[src/rtl/fp_pkg.sv]
// Shared types and constants for the FP32 adder post-add normalise/round stage.
package fp_pkg;

  typedef struct packed {
    logic       sign;
    logic [7:0] exp;
    logic [22:0] frac;
  } fp32_t;

  localparam logic [7:0]  EXP_MAX    = 8'hFF;
  localparam logic [31:0] FP32_PINF  = 32'h7F80_0000;
  localparam logic [31:0] FP32_PZERO = 32'h0000_0000;

  typedef enum logic [1:0] {
    IDLE  = 2'd0,
    NORM  = 2'd1,
    ROUND = 2'd2,
    DONE  = 2'd3
  } norm_state_e;

endpackage

[src/rtl/fp_lzc32.sv]
// Combinational 32-bit leading-zero count; an all-zero input reports 32.
module fp_lzc32 (
  input  logic [31:0] value,
  input  logic        unused_tie,
  output logic [5:0]  count
);

  always_comb begin
    count = 6'd32;
    // Ascending scan: the highest set bit is the last to write count.
    for (int i = 0; i < 32; i++) begin
      if (value[i]) count = 6'(31 - i);
    end
  end

  logic unused_ok;
  assign unused_ok = unused_tie;

endmodule

[src/rtl/fp_norm_round.sv]
// FP32 adder post-add stage: renormalise raw sum, round to nearest-even, pack IEEE-754.
// Optional status flags are built only when FP_NORM_ROUND_FLAGS_EN is defined.
module fp_norm_round
  import fp_pkg::*;
#(
  parameter int SHIFT_STEP = 4
) (
  input  logic        clk,
  input  logic        rst_n,
  input  logic        in_valid,
  output logic        in_ready,
  input  logic        in_sign,
  input  logic [7:0]  in_exp,
  input  logic [32:0] in_sum,
  input  logic        in_sticky,
  input  logic        in_bypass,
  input  logic [31:0] in_bypass_result,
  output logic        out_valid,
  input  logic        out_ready,
  output logic [31:0] out_result,
  output logic        out_inexact,
  output logic        out_overflow
);

  norm_state_e state;
  logic        sign_r;
  logic        sticky_r;
  logic [8:0]  work_exp;
  logic [31:0] work_sum;
  logic [5:0]  lzc;
  logic [8:0]  exp_room;
  logic [8:0]  shamt;
  logic        accept;
  logic        sum_zero;
  logic        norm_shift;
  fp32_t       rnd_word;

  function automatic fp32_t round_pack(input logic s, input logic [8:0] e,
                                       input logic [31:0] m, input logic stk);
    logic        g, r, st, inc;
    logic [24:0] mant;
    logic [8:0]  e_out;
    fp32_t       res;
    g    = m[7];
    r    = m[6];
    st   = (|m[5:0]) | stk;
    inc  = g & (r | st | m[8]);
    mant = {1'b0, m[31:8]} + 25'(inc);
    // Carry out of rounding renormalises to 1.0; a clear hidden bit is a subnormal.
    if (mant[24])      e_out = e + 9'd1;
    else if (mant[23]) e_out = e;
    else               e_out = 9'd0;
    res.sign = s;
    if ((e >= 9'd255) || (e_out >= 9'd255)) begin
      res.exp  = EXP_MAX;
      res.frac = '0;
    end else begin
      res.exp  = e_out[7:0];
      res.frac = mant[24] ? 23'd0 : mant[22:0];
    end
    return res;
  endfunction

  fp_lzc32 u_lzc (
    .value      (work_sum),
    .unused_tie (1'b0),
    .count      (lzc)
  );

  assign in_ready   = (state == IDLE);
  assign accept     = (state == IDLE) && in_valid;
  assign sum_zero   = (work_sum == 32'd0);
  assign norm_shift = (state == NORM) && !sum_zero && !work_sum[31] && (work_exp > 9'd1);
  assign rnd_word   = round_pack(sign_r, work_exp, work_sum, sticky_r);

  // Shift limited by leading zeros, per-cycle step and the exponent floor of 1.
  always_comb begin
    exp_room = work_exp - 9'd1;
    shamt    = {3'd0, lzc};
    if (9'(SHIFT_STEP) < shamt) shamt = 9'(SHIFT_STEP);
    if (exp_room < shamt)       shamt = exp_room;
  end

  always_ff @(posedge clk) begin
    if (accept) begin
      sign_r <= in_sign;
      if (in_sum[32]) begin
        work_sum <= in_sum[32:1];
        sticky_r <= in_sticky | in_sum[0];
        work_exp <= {1'b0, in_exp} + 9'd1;
      end else begin
        work_sum <= in_sum[31:0];
        sticky_r <= in_sticky;
        work_exp <= {1'b0, in_exp};
      end
    end else if (norm_shift) begin
      work_sum <= work_sum << shamt;
      work_exp <= work_exp - shamt;
    end
  end

  always_ff @(posedge clk or negedge rst_n) begin
    if (!rst_n) begin
      state      <= IDLE;
      out_valid  <= 1'b0;
      out_result <= 32'd0;
    end else begin
      case (state)
        IDLE: begin
          if (in_valid) begin
            if (in_bypass) begin
              state      <= DONE;
              out_valid  <= 1'b1;
              out_result <= in_bypass_result;
            end else begin
              state <= NORM;
            end
          end
        end
        NORM: begin
          if (sum_zero) begin
            state      <= DONE;
            out_valid  <= 1'b1;
            out_result <= FP32_PZERO;
          end else if (work_sum[31] || (work_exp <= 9'd1)) begin
            state <= ROUND;
          end
        end
        ROUND: begin
          state      <= DONE;
          out_valid  <= 1'b1;
          out_result <= rnd_word;
        end
        DONE: begin
          if (out_ready) begin
            state     <= IDLE;
            out_valid <= 1'b0;
          end
        end
        default: state <= IDLE;
      endcase
    end
  end

`ifdef FP_NORM_ROUND_FLAGS_EN
  logic inexact_r;
  logic overflow_r;

  // Only ROUND can saturate to infinity, so an all-ones exponent there means overflow.
  always_ff @(posedge clk or negedge rst_n) begin
    if (!rst_n) begin
      inexact_r  <= 1'b0;
      overflow_r <= 1'b0;
    end else if (state == ROUND) begin
      inexact_r  <= (|work_sum[7:0]) | sticky_r;
      overflow_r <= (rnd_word.exp == EXP_MAX);
    end else if ((accept && in_bypass) || ((state == NORM) && sum_zero)) begin
      inexact_r  <= 1'b0;
      overflow_r <= 1'b0;
    end
  end

  assign out_inexact  = inexact_r;
  assign out_overflow = overflow_r;
`else
  assign out_inexact  = 1'b0;
  assign out_overflow = 1'b0;
`endif

endmodule
[config.mk]
export PLATFORM = asap7
export DESIGN_NAME = fp_norm_round
export DESIGN_NICKNAME = d
export VERILOG_FILES = /design/src/rtl/fp_pkg.sv /design/src/rtl/fp_lzc32.sv /design/src/rtl/fp_norm_round.sv
export SDC_FILE = /design/constraint.sdc
export NUM_CORES = 1
export LEC_CHECK = 0
export ABC_AREA = 0
export BUFFER_PORTS_ARGS = -buffer_cell BUFx2_ASAP7_75t_R
export CORE_MARGIN = 1.2
export CORE_UTILIZATION = 55
export CORNER = WC
export DETAILED_ROUTE_END_ITERATION = 10
export PLACE_DENSITY = 0.9
export SLEW_MARGIN = 20
export SYNTH_ARGS = -nofsm -noshare
export SYNTH_HDL_FRONTEND = slang
export SYNTH_SLANG_ARGS = --single-unit
[constraint.sdc]
# times in ps, capacitances in fF
create_clock -name clk -period 762 [get_ports clk]
set_input_delay 76.2 -clock clk [delete_from_list [all_inputs] [get_ports clk]]
set_output_delay 76.2 -clock clk [all_outputs]
set_load 10 [all_outputs]
# --- Word-level counts from Yosys, hierarchy flattened ---
# Cells that the tools add are included.
word_totals:
  ff_bits: 78
  wordCells: 108
  in_bits: 80
classes:
  bitwise_logic: 5
  addsub: 5
  n_eq_ne: 8
  shift: 1
  muxes: 60
  n_reduce_logical: 16
  order_cmp: 6
ops:
  columns: ["operator", "n"]
  rows:
  - ["6-bit two-way mux", 33]
  - ["32-bit two-way mux", 6]
  - ["32-bit case mux with 3 select lines", 1]
  - ["9-bit two-way mux", 6]
  - ["32-bit zero test", 1]
  - ["32-bit by 9-bit << shifter with 32-bit output", 1]
  - ["31-bit two-way mux", 1]
  - ["24-bit by 1-bit adder with 25-bit output", 1]
  - ["23-bit two-way mux", 1]
  - ["9-bit by 8-bit >= comparator with 1-bit output (second input constant)", 2]
  - ["2-bit two-way mux", 5]
  - ["8-bit by 1-bit adder with 9-bit output (second input constant)", 1]
  - ["9-bit by 1-bit adder with 9-bit output (second input constant)", 1]
  - ["9-bit by 1-bit > comparator with 1-bit output (second input constant)", 1]
  - ["9-bit by 1-bit less-or-equal comparator with 1-bit output (second input constant)", 1]
  - ["9-bit < comparator", 1]
  - ["9-bit by 1-bit subtractor with 9-bit output (second input constant)", 1]
  - ["9-bit subtractor", 1]
  - ["2-bit case mux with 4 select lines", 1]
  - ["4-bit AND reduction", 2]
  - ["3-bit by 6-bit < comparator with 1-bit output (first input constant)", 1]
  - ["2-bit != test (second input constant)", 3]
  - ["6-bit OR reduction", 1]
  - ["1-bit two-way mux", 5]
  - ["other kinds (14)", 23]

# --- Depth between registers and ports, before layout ---
# Gate-level depths: netlist of the first run.
depth:
  ltp_word: 39
  ltp_mapped: 14

# --- Hierarchy ---
# From an unflattened synthesis of the first run, not the netlist that was laid out.
hier_totals:
  hier_cells: 896
  area_unflattened_um2: 104.057
by_module_without_submodules:
  columns: ["module", "n_inst", "seq_area_each_um2", "area_per_inst_um2", "cells_each"]
  rows:
  - ["fp_norm_round", 1, 25.807, 97.088, 820]
  - ["fp_lzc32", 1, 0.000, 6.969, 76]

# --- Least setup slack after synthesis of the first run ---
# OpenSTA, ideal clock, no wires.
synth_path:
  path_type: "register to register"
  startpoint: "reg work_exp[1]"
  endpoint: "reg work_exp[2]"
  arrival_time_ps: 697.6
  path_stages_with_launch: 14
  path_buffers: 1
  setup_time_ps: 9.3
  t_required_ps: 752.7
  path_slack_ps: 55.1
  cell_sequence: "DFFHQNx1 -> BUFx2 -> AND5x1 -> XNOR2x2 -> OA211x2 -> NAND2x1 -> OR3x1 -> NAND2x1 -> INVx1 -> FAx1 -> XOR2x2 -> AND2x2 -> XNOR2x2 -> AO21x1"
synth_via:
  elab_chain_cells: 6
  elab_cells_between_ends: 9
  classes_between: "add/sub (2); order compare (2); mux (3); reduce/logical (2)"
synth_rtl:
  columns: ["item", "line", "text"]
  rows:
  - ["start: declaration", "fp_norm_round.sv:28", "logic [8:0] work_exp;"]
  - ["start signal: assignment", "fp_norm_round.sv:90", "work_exp <= {1'b0, in_exp} + 9'd1;"]
  - ["start signal: assignment", "fp_norm_round.sv:94", "work_exp <= {1'b0, in_exp};"]
  - ["start signal: assignment", "fp_norm_round.sv:98", "work_exp <= work_exp - shamt;"]
  - ["9-bit by 1-bit subtractor with 9-bit output", "fp_norm_round.sv:78", "exp_room = work_exp - 9'd1;"]
  - ["9-bit < comparator", "fp_norm_round.sv:81", "if (exp_room < shamt) shamt = exp_room;"]
  - ["9-bit two-way mux", "fp_norm_round.sv:81", null]
  - ["9-bit subtractor", "fp_norm_round.sv:98", null]
  - ["9-bit two-way mux", "fp_norm_round.sv:96", "end else if (norm_shift) begin"]
  - ["9-bit two-way mux", "fp_norm_round.sv:85", "if (accept) begin"]
# Several ways; a longest one is shown, not always the timed one. The select of a mux whose other input is x is not followed.
# A chain may end at the register's enable or synchronous reset.

# --- Worst setup path after layout of the first run ---
layout_path:
  startpoint: "reg work_exp[0]"
  endpoint: "reg work_exp[2]"
# Same word-level chain as after synthesis.

==> results of run 1 <==
metal layers:
metal	up-vias	global-route usage, %
M5	2	3.04
M2	4425	25.8
M4	77	3.25
M1	3193	-
M3	804	19.2
M7	-	0
M6	0	0
placed cells by master (no fill, tap or decap), types with 10 or more instances in the layout:
cell type    instances
NOR2x1              18
OR3x1               19
BUFx2              149
AND4x1              10
NAND2x1             49
DFFASRHQNx1         35
AND2x2              24
AOI21x1             24
TIEHIx1             35
XOR2x2              18
OA21x2              50
OA211x2             66
INVx1               74
OR2x2               17
OAI21x1             19
AND3x1              40
XNOR2x2             16
OA222x2             25
AO21x1              62
AO221x1             53
DFFHQNx1            43
logic make-up after synthesis:
kind of cell,synth area share (%)
flip-flops,25.4
other,0.0863
AO/OA/AOI/OAI,38.4
XOR/XNOR,5.38
adder cells (fa/ha/maj),0.331
buffers and inverters,11.3
AND/OR/NAND/NOR,19.1
per-stage QoR:
stage / power, uW / hold slack [ps] / worst slack (ps) / utilization, % / area, um2
floorplan: 829 / 48.0 / 55.1 / - / 103
global placement: 877 / 83.2 / 74.4 / 60.9 / 109
detailed placement: 884 / 85.6 / 61.6 / 60.9 / 109
CTS: 946 / 13.9 / 60.1 / 61.9 / 111
global route: 987 / 9.37 / 40.8 / 62.4 / 111
finish: 955 / 16.9 / 58.1 / 62.4 / 111
flip-flops by register name, indices dropped and copies added (netlist names):
signal	cells
sticky_r	1
out_valid	1
work_sum	32
state	2
out_result	32
work_exp	9
sign_r	1
final timing paths:
check | from | endpoint
worst max-delay path | work_exp[0] | work_exp[2]
worst min-delay path | in_bypass_result[22] | out_result[22]
worst max register to register | work_exp[0] | work_exp[2]
worst min register to register | out_result[22] | out_result[22]
max in group asynchronous | rst_n | out_result[31]
min in group asynchronous | rst_n | out_result[6]
timing repair:
action / in CTS / in global routing
setup buffers: 0 / 0
gates resized for setup: 0 / 0
hold buffers: 1 / 2
endpoints found under the setup margin: 0 / 0
hold endpoints to repair: 1 / 6
final cells by class:
class	instances	area (um2)	area share, %
multi-input cells	566	64.1	57.5
inverters	75	3.30	2.96
clock inverters	4	0.321	0.288
well taps	98	2.86	2.57
tie cells	37	1.62	1.45
flip-flops and latches	78	25.8	23.2
clock buffers	12	1.44	1.30
repair buffers	157	11.9	10.7
power by group through the flow:
stage	clock, uW	sequential, uW	combinational [uW]
after floorplan	0	204	625
after global placement	0	220	657
after detailed placement	0	221	663
after CTS	64.0	217	665
after global routing	67.5	220	699
final	63.8	218	674
critical path: cells and delay by family (launching register included):
family | cells | cell delay (ps)
and+or+nand+nor | 5 | 227
buffers and inverters | 1 | 38
DFF | 1 | 135
xor gates and xnor gates | 3 | 167
adders and majority gates | 1 | 44
AOI/OAI and AO/OA | 2 | 93
==> impl_metrics.env, run 1 <==
export IMPL_worst_pin_slew_ps=246
export IMPL_synth_common_cells="75 x INVx1, 68 x BUFx2, 66 x OA211x2"
export IMPL_ys_types=48
export IMPL_ys_warn_count=1
export IMPL_finalSetupTns_ps=0
export IMPL_setup_viol=0
export IMPL_crit_path_end_kind="flop"
export IMPL_routed_wl_mm=2.28
export IMPL_grt_pass1_wl_mm=3.61
export IMPL_crit_type="flop to flop"
export IMPL_power_density_mw_per_mm2=8580
export IMPL_overflow=0
export IMPL_htreeDepth=3
export IMPL_route_vias_total=8501
export IMPL_drtAntennaViolNets=0
export IMPL_cts_tree="done"
export IMPL_power_frac_comb_pct=70.5
export IMPL_crit_required_ps=857
export IMPL_area_growth_syn_to_layout_pct=9.82
export IMPL_nets=1005
export IMPL_drc=0
export IMPL_synth_most_common_cell="INVx1"
export IMPL_ir_worst_vdd_mv=2.97
export IMPL_grt_usage_pct=10.5
export IMPL_status="finished clean"
export IMPL_slew_viol_final=0
export IMPL_yosysTopAreaCell="DFFASRHQNx1"
export IMPL_place_hpwl_mm=1.71
export IMPL_firstDrtPassIters=4
export IMPL_rows=49
export IMPL_place_gp_congestion=0.605
export IMPL_hold_path_class="primary input to flop"
export IMPL_critPathMaxFanout=12
export IMPL_hold_violations=0
export IMPL_drive_gt1_share_pct=44.2
export IMPL_m4_length_um=361
export IMPL_clk_pin_slew_ps=37
export IMPL_wl_m2_um=802
export IMPL_grt_pass1_vias=7413
export IMPL_layout_min_cycle_time_ps=704
export IMPL_io_buffers=113
export IMPL_clock_path_buffers=2
export IMPL_synth_area_leaders="DFFASRHQNx1 13%, DFFHQNx1 12%, AO221x1 7.6%, OA211x2 7.6%, AO21x1 5.3%"
export IMPL_dp_cells=1004
export IMPL_cts_root_buf="BUFx4"
export IMPL_worst_setup_path_start_kind="flop"
export IMPL_ys_seq_elements=78
export IMPL_maxCapViolations=0
export IMPL_crit_chain="AND5x1, XNOR2x2, OA211x2, NAND2x1, OR3x1, NAND2x1, INVx1, FAx1, XOR2x2, AND2x2, XNOR2x2, AO21x1"
export IMPL_cell_internal_pwr_uw=506
export IMPL_cts_made_buffers=9
export IMPL_async_flop_share_pct=44.9
export IMPL_synth_top_area_share_pct=13.1
export IMPL_power_leakage_uw=1.22
export IMPL_clkSinkCount=78
export IMPL_viasPerCell=8.28
export IMPL_rsz0062_at_grt="false"
export IMPL_fin_crit_sh_pct=92.4
export IMPL_slew_headroom_pct=23.0
export IMPL_switchingPower_uw=448
export IMPL_drtIter0Drc=360
export IMPL_n_antenna_cell=0
export IMPL_r2r_worst_path_cells=12
export IMPL_fillers=944
export IMPL_die_x_um=16.0
export IMPL_min_path_cells=3
export IMPL_die_area_um2=255
export IMPL_start_util_pct=56.8
export IMPL_syn_avg_cell_area_um2=0.125
export IMPL_pwr_share_clk_pct=6.7
export IMPL_grt_max_degree=41
export IMPL_layout_cells_non_filler=1027
export IMPL_regToRegSetupSlack_ps=58
export IMPL_ys_flop_type="DFFHQNx1"
export IMPL_clock_latency_ps=95
export IMPL_p_seq_share_pct=22.8
export IMPL_synth_area_um2=101
export IMPL_yosysSeqAreaShare_pct=25.4
export IMPL_io_pins=116
export IMPL_fmax_ghz=1.42
export IMPL_wl_m3_mm=1.04
export IMPL_sw_frac_of_total_pct=46.9
export IMPL_routedWlPerCell_um=2.22
export IMPL_critPathArrivalTime_ps=799
export IMPL_cpPeakStageDelay_ps=135
export IMPL_synth_cells=814
export IMPL_core_um2=179
export IMPL_crit_path_top_delay_cell="DFFHQNx1"
export IMPL_die_h_um=16.0
export IMPL_skew_ps=7.12
(Power assumes the default switching activity.)
==> run 2, diff against run 1 <==
Settings changed: CORE_UTILIZATION 55 to 59, MAX_ROUTING_LAYER from default to M5, PLACE_DENSITY 0.9 to 0.94.
==> run 2 against run 1 <==
  * Critical path depth is the same
  * Non-clock buffer count grew 1
  * Core utilization grew 3.3 points
  * Clock power shrank 7.7%
  * Count of clock-buffer cells in the layout grew 1
  * Setup slack lost 12 ps
  * Fmax shrank 1.6%
  * Critical path type unchanged
  * First-iteration DRC count grew 18%
  * Sequential share of layout area grew 0.052 points
  * Global-route usage grew 3.8 points
  * Routed wire length shrank 0.40%
  * Largest power group unchanged
  * Combinational power is essentially flat
==> impl_metrics.env, run 2 (same netlist as run 1, synthesis figures left out) <==
export IMPL_status="finished clean"
export IMPL_clock_latency_ps=96
export IMPL_setup_viol=0
export IMPL_die_area_um2=241
export IMPL_mostFrequentLayoutCell="BUFx2"
export IMPL_layout_min_cycle_time_ps=716
export IMPL_fmax_ghz=1.40
export IMPL_dpl_worst_slack_ps=36.6
export IMPL_crit_type="flop to flop"
export IMPL_crit_chain="AND5x1, XNOR2x2, OA211x2, NAND2x1, OR3x1, NAND2x1, INVx1, FAx1, XOR2x2, AND2x2, XNOR2x2, AO21x1"
export IMPL_cpPeakStageDelay_ps=137
export IMPL_drc=0
export IMPL_htreeDepth=3
export IMPL_place_gp_congestion=0.720
export IMPL_worst_setup_path_start_kind="flop"
export IMPL_drive_gt1_share_pct=44.3
export IMPL_top_layer="M5"
export IMPL_place_hpwl_mm=1.72
export IMPL_clock_path_buffers=2
export IMPL_power_density_mw_per_mm2=8540
export IMPL_grt_pass1_wl_mm=3.53
export IMPL_routedWlPerCell_um=2.21
export IMPL_critPathArrivalTime_ps=807
export IMPL_grt_max_degree=49
export IMPL_viasPerCell=8.24
export IMPL_route_vias_total=8450
export IMPL_hold_path_class="primary input to flop"
export IMPL_firstDrtPassIters=4
export IMPL_rows=48
export IMPL_crit_path_top_delay_cell="DFFHQNx1"
export IMPL_drtIter0Drc=424
export IMPL_overflow=0
export IMPL_finalSetupTns_ps=0
export IMPL_io_pins=116
export IMPL_start_util_pct=59.9
export IMPL_io_buffers=113
export IMPL_n_antenna_cell=0
export IMPL_cts_root_buf="BUFx4"
export IMPL_regArea_um2=25.8
export IMPL_cts_setup_buffers=0
export IMPL_top_regs="out_result: 32 flops, work_sum: 32 flops, work_exp: 9 flops"
export IMPL_nets=1006
export IMPL_worst_slack_ps=46.4
export IMPL_clk_pin_slew_ps=38
export IMPL_slew_viol_final=0
export IMPL_critical_path_top_delay_family="simple AND/OR/NAND/NOR gates"
export IMPL_wl_m2_um=809
export IMPL_cts_tree="done"
export IMPL_hold_violations=0
export IMPL_worst_path_buf_inv=1
export IMPL_wl_m3_mm=1.06
export IMPL_area_growth_syn_to_layout_pct=9.58
export IMPL_fin_crit_sh_pct=93.9
export IMPL_critPathMaxFanout=12
export IMPL_routed_wl_mm=2.27
export IMPL_fillers=878
export IMPL_worst_pin_slew_ps=244
export IMPL_final_cell_mix="153 x BUFx2, 74 x INVx1, 66 x OA211x2, 62 x AO21x1, 53 x AO221x1"
export IMPL_die_x_um=15.5
export IMPL_die_h_um=15.5
export IMPL_cts_made_buffers=9
export IMPL_ir_worst_vdd_mv=2.91
export IMPL_skew_ps=6.23
export IMPL_crit_required_ps=853
export IMPL_clkSinkCount=78
export IMPL_maxCapViolations=0
export IMPL_grt_usage_pct=14.3
export IMPL_power_leakage_uw=1.21
export IMPL_crit_path_end_kind="flop"
export IMPL_core_um2=169
export IMPL_slew_headroom_pct=23.9
export IMPL_multi_input_comb_area_um2=64.1
export IMPL_m4_length_um=331
export IMPL_grt_pass1_vias=7292
export IMPL_rsz0062_at_grt="false"
export IMPL_drtAntennaViolNets=0
-- run 2: changes by cell type in the layout (fill, tap and decap cells not counted), sizes merged --
cell / before / now
BUF: 169 / 171
INV: 79 / 78
-- run 2: routing by layer --
metal  track usage (%)  vias up
M6                   -        0
M1                   -     3195
M2                27.7     4374
M5                2.95        0
M4                2.23       83
M7                   -        -
M3                20.6      798
-- run 2: repair_timing --
action                                  in CTS  in global routing
endpoints found under the setup margin       0                  1
hold buffers                                 1                  2
hold endpoints to repair                     1                  4
gates resized for setup                      0                  1
-- run 2: area by class of cell --
cell class | count | area share, %
Tie cell | 37 | 1.46
Clock inverter | 3 | 0.197
Tap cell | 96 | 2.52
Sequential cell | 78 | 23.2
Inverter | 75 | 2.97
Timing Repair Buffer | 158 | 10.8
Clock buffer | 13 | 1.21
Multi-Input combinational cell | 566 | 57.7
-- run 2: where the power goes --
group	total, uW	internal [uW]	switching, uW
Clock	58.9	25.2	33.7
Combinational	672	297	374
Sequential	218	178	39.3
-- run 2: worst register-to-register path, stage delays in order, from the launching register on --
cell and delay (ps):
DFFHQNx1 137, AND5x1 82, XNOR2x2 57, OA211x2 63, NAND2x1 52, OR3x1 49, NAND2x1 19, INVx1 40
FAx1 44, XOR2x2 57, AND2x2 29, XNOR2x2 52, AO21x1 31
-- run 2: stage by stage --
step | total power (uW) | area [um2] | instances | hold WS, ps | util (%)
3_3_place_gp | 874 | 109 | 1003 | 83.5 | 64.2
4_1_cts | 938 | 110 | 1020 | 12.8 | 65.1
3_5_place_dp | 882 | 109 | 1003 | 85.1 | 64.2
6_report | 949 | 111 | 1026 | 14.3 | 65.6
2_1_floorplan | 829 | 103 | 849 | 48.0 | -
5_1_grt | 977 | 111 | 1026 | 9.86 | 65.6
-- run 2: worst paths after layout --
path	from	end	slack, ps	depth (start not counted)
setup / recovery	work_exp[0]	work_exp[2]	46	12
hold / removal	in_bypass_result[22]	out_result[22]	14	3
min in group asynchronous	rst_n	out_result[8]	17	3
max in group asynchronous	rst_n	out_result[25]	672	4
hold reg to reg	out_result[22]	out_result[22]	85	1
setup reg to reg	work_exp[0]	work_exp[2]	46	12
==> run 3, diff against run 2 <==
Settings changed: ABC_AREA 0 to 1, CORE_UTILIZATION 59 to 60, PLACE_DENSITY 0.94 to 0.95.
==> run 3 against run 2 <==
  * The flow now finishes with violations (negative setup slack)
  * Final cell count grew 35%
  * Core utilization rose by 8.4 points
  * Hold slack worse by 7.7 ps
  * Clock skew up 1.6 ps
  * Fmax down 23%
  * Via count increased by 19%
  * Critical endpoint is now out_result[0]
  * Largest cell class unchanged
  * Highest routed layer unchanged
==> impl_metrics.env, run 3 <==
export IMPL_drive_gt1_share_pct=40.5
export IMPL_crit_type="flop to flop"
export IMPL_rsz0062_at_grt="true"
export IMPL_hold_path_class="primary input to flop"
export IMPL_setup_viol=71
export IMPL_yosysSeqAreaShare_pct=21.9
export IMPL_maxCapViolations=0
export IMPL_die_h_um=16.4
export IMPL_rows=51
export IMPL_die_x_um=16.4
export IMPL_min_from="in_sign"
export IMPL_synth_area_um2=118
export IMPL_worst_path_most_repeated_cell="NOR2x2"
export IMPL_finalSetupTns_ps=-8065
export IMPL_ys_flop_type="DFFHQNx1"
export IMPL_clkSinkCount=78
export IMPL_viasPerCell=7.26
export IMPL_worst_path_buf_inv=2
export IMPL_wl_m2_um=948
export IMPL_final_cell_mix="227 x BUFx2, 131 x INVx1, 121 x NAND2x1, 74 x AO21x1, 70 x AND2x2"
export IMPL_syn_avg_cell_area_um2=0.115
export IMPL_worst_pin_slew_ps=235
export IMPL_r2r_worst_path_cells=28
export IMPL_overflow=0
export IMPL_routed_wl_mm=2.86
export IMPL_violations="negative setup slack"
export IMPL_dpl_worst_slack_ps=-170
export IMPL_regArea_um2=25.8
export IMPL_io_pins=116
export IMPL_slew_viol_final=0
export IMPL_dp_cells=1328
export IMPL_place_gp_congestion=0.659
export IMPL_skew_ps=7.87
export IMPL_critPathMaxFanout=7
export IMPL_route_vias_total=10000
export IMPL_async_flop_share_pct=44.9
export IMPL_layout_min_cycle_time_ps=930
export IMPL_fmax_ghz=1.08
export IMPL_worst_setup_path_start_kind="flop"
export IMPL_critPathArrivalTime_ps=991
export IMPL_hold_path_end="sign_r"
export IMPL_slew_headroom_pct=26.4
export IMPL_crit_path_end_kind="flop"
export IMPL_routedWlPerCell_um=2.07
export IMPL_drtIter0Drc=179
export IMPL_cts_tree="done"
export IMPL_grt_pass1_vias=8940
export IMPL_crit_required_ps=823
export IMPL_cts_root_buf="BUFx4"
export IMPL_mostFrequentLayoutCell="BUFx2"
export IMPL_wl_m3_mm=1.42
export IMPL_drc=0
export IMPL_p_total_uw=1470
export IMPL_r2r_start="work_sum[7]"
export IMPL_io_buffers=113
export IMPL_area_growth_syn_to_layout_pct=20.5
export IMPL_firstDrtPassIters=4
export IMPL_yosysTopAreaCell="DFFASRHQNx1"
export IMPL_power_leakage_uw=1.53
export IMPL_core_um2=192
export IMPL_n_antenna_cell=0
export IMPL_ys_seq_elements=78
export IMPL_top_regs="out_result: 32 flops, work_sum: 32 flops, work_exp: 9 flops"
export IMPL_grt_max_degree=40
export IMPL_clock_latency_ps=96
export IMPL_fillers=801
export IMPL_clock_path_buffers=2
export IMPL_whs_ps=6.56
export IMPL_cpPeakStageDelay_ps=98
export IMPL_layout_cells_non_filler=1380
export IMPL_hold_violations=0
export IMPL_m4_length_um=404
export IMPL_r2r_end="out_result[0]"
export IMPL_synth_most_common_cell="INVx1"
export IMPL_place_hpwl_mm=2.05
export IMPL_drtAntennaViolNets=0
export IMPL_clk_pin_slew_ps=42
export IMPL_nets=1354
export IMPL_synth_top_area_share_pct=11.3
export IMPL_grt_pass1_wl_mm=4.27
export IMPL_start_util_pct=61.5
export IMPL_worst_slack_ps=-168
export IMPL_ys_types=43
export IMPL_crit_path_top_delay_cell="DFFHQNx1"
export IMPL_multi_input_comb_area_um2=80.7
export IMPL_power_density_mw_per_mm2=10300
export IMPL_critical_path_top_delay_family="simple AND/OR/NAND/NOR gates"
export IMPL_fin_crit_sh_pct=122
export IMPL_synth_area_leaders="DFFASRHQNx1 11%, DFFHQNx1 11%, NAND2x1 9.1%, AOI21x1 6.8%, OAI21x1 5.7%"
export IMPL_cts_made_buffers=9
export IMPL_regToRegSetupSlack_ps=-168
export IMPL_min_path_cells=2
export IMPL_synth_cells=1023
export IMPL_ir_worst_vdd_mv=3.68
export IMPL_grt_usage_pct=15.7
export IMPL_die_area_um2=270
export IMPL_status="complete, but fails checks"
export IMPL_htreeDepth=3
export IMPL_ys_warn_count=1
export IMPL_synth_common_cells="141 x INVx1, 123 x NAND2x1, 75 x AO21x1"
==> run 3: changes by cell type after synthesis, moves of 14 or more <==
cell,before,now
OR3x1,19,34
OA222x2,25,0
AOI22x1,5,40
NOR2x1,18,61
AND2x2,24,73
NAND3x2,0,20
OR2x2,17,1
OAI21x1,19,58
AOI21x1,24,69
INVx1,75,141
OA211x2,66,1
XNOR2x2,16,2
AO221x1,53,1
NAND2x1,49,123
==> run 3: worst max-delay path by stage <==
stage / slack (ps) / startpoint / cells after the start / endpoint
detailed placement: -170 / work_sum[8] / 27 / out_result[0]
global route: -199 / work_sum[7] / 27 / out_result[18]
floorplan: -177 / work_sum[7] / 30 / out_result[12]
global placement: -154 / work_sum[8] / 27 / out_result[0]
finish: -168 / work_sum[7] / 28 / out_result[0]
CTS: -162 / work_sum[8] / 28 / out_result[0]
==> run 3: metrics by stage <==
step	util [%]	cell area (um2)
CTS	72.3	139
detailed placement	70.5	135
finish	74.0	142
floorplan	-	120
global placement	70.5	135
global route	74.0	142
==> run 3: logic make-up (layout without fill, tap and decap cells) <==
kind of cell / count (synthesis) / count (layout) / share of synthesized area [%]
compound gates: 312 / 312 / 29.6
simple gates: 386 / 387 / 33.8
fa+ha+maj: 1 / 1 / 0.173
flops: 78 / 78 / 21.9
other cells: 2 / 37 / 0.0742
xor+xnor: 29 / 29 / 3.94
buf+inv: 215 / 434 / 10.6
==> run 3: power by group <==
| part | internal (uW) | switching [uW] |
|---|---|---|
| clock | 27.6 | 34.4 |
| combinational | 493 | 679 |
| sequential | 189 | 44.3 |
==> run 3: cell type report <==
cell class	instances	area share, %
Multi-Input combinational cell	729	56.8
Sequential cell	78	18.2
Timing Repair Buffer	273	16.0
Inverter	145	4.64
Tap cell	102	2.09
Tie cell	37	1.14
Clock buffer	13	1.02
Clock inverter	3	0.154
==> run 3: repair_timing <==
action                     in CTS  in global routing
setup endpoints to repair      71                 71
cloned                          4                  5
hold endpoints to repair        0                  3
setup buffers                   7                 15
hold buffers                    0                  2
pin swaps                      23                 29
gates resized for setup        22                 30
==> run 3: layer usage <==
metal / share of wire, % / track usage, % / vias up
M6: 0 / - / 0
M1: - / - / 3802
M3: 50 / 24.8 / 837
M2: 33 / 28.4 / 5288
M5: 3.1 / 2.66 / 0
M4: 14 / 2.59 / 89
M7: 0 / - / -
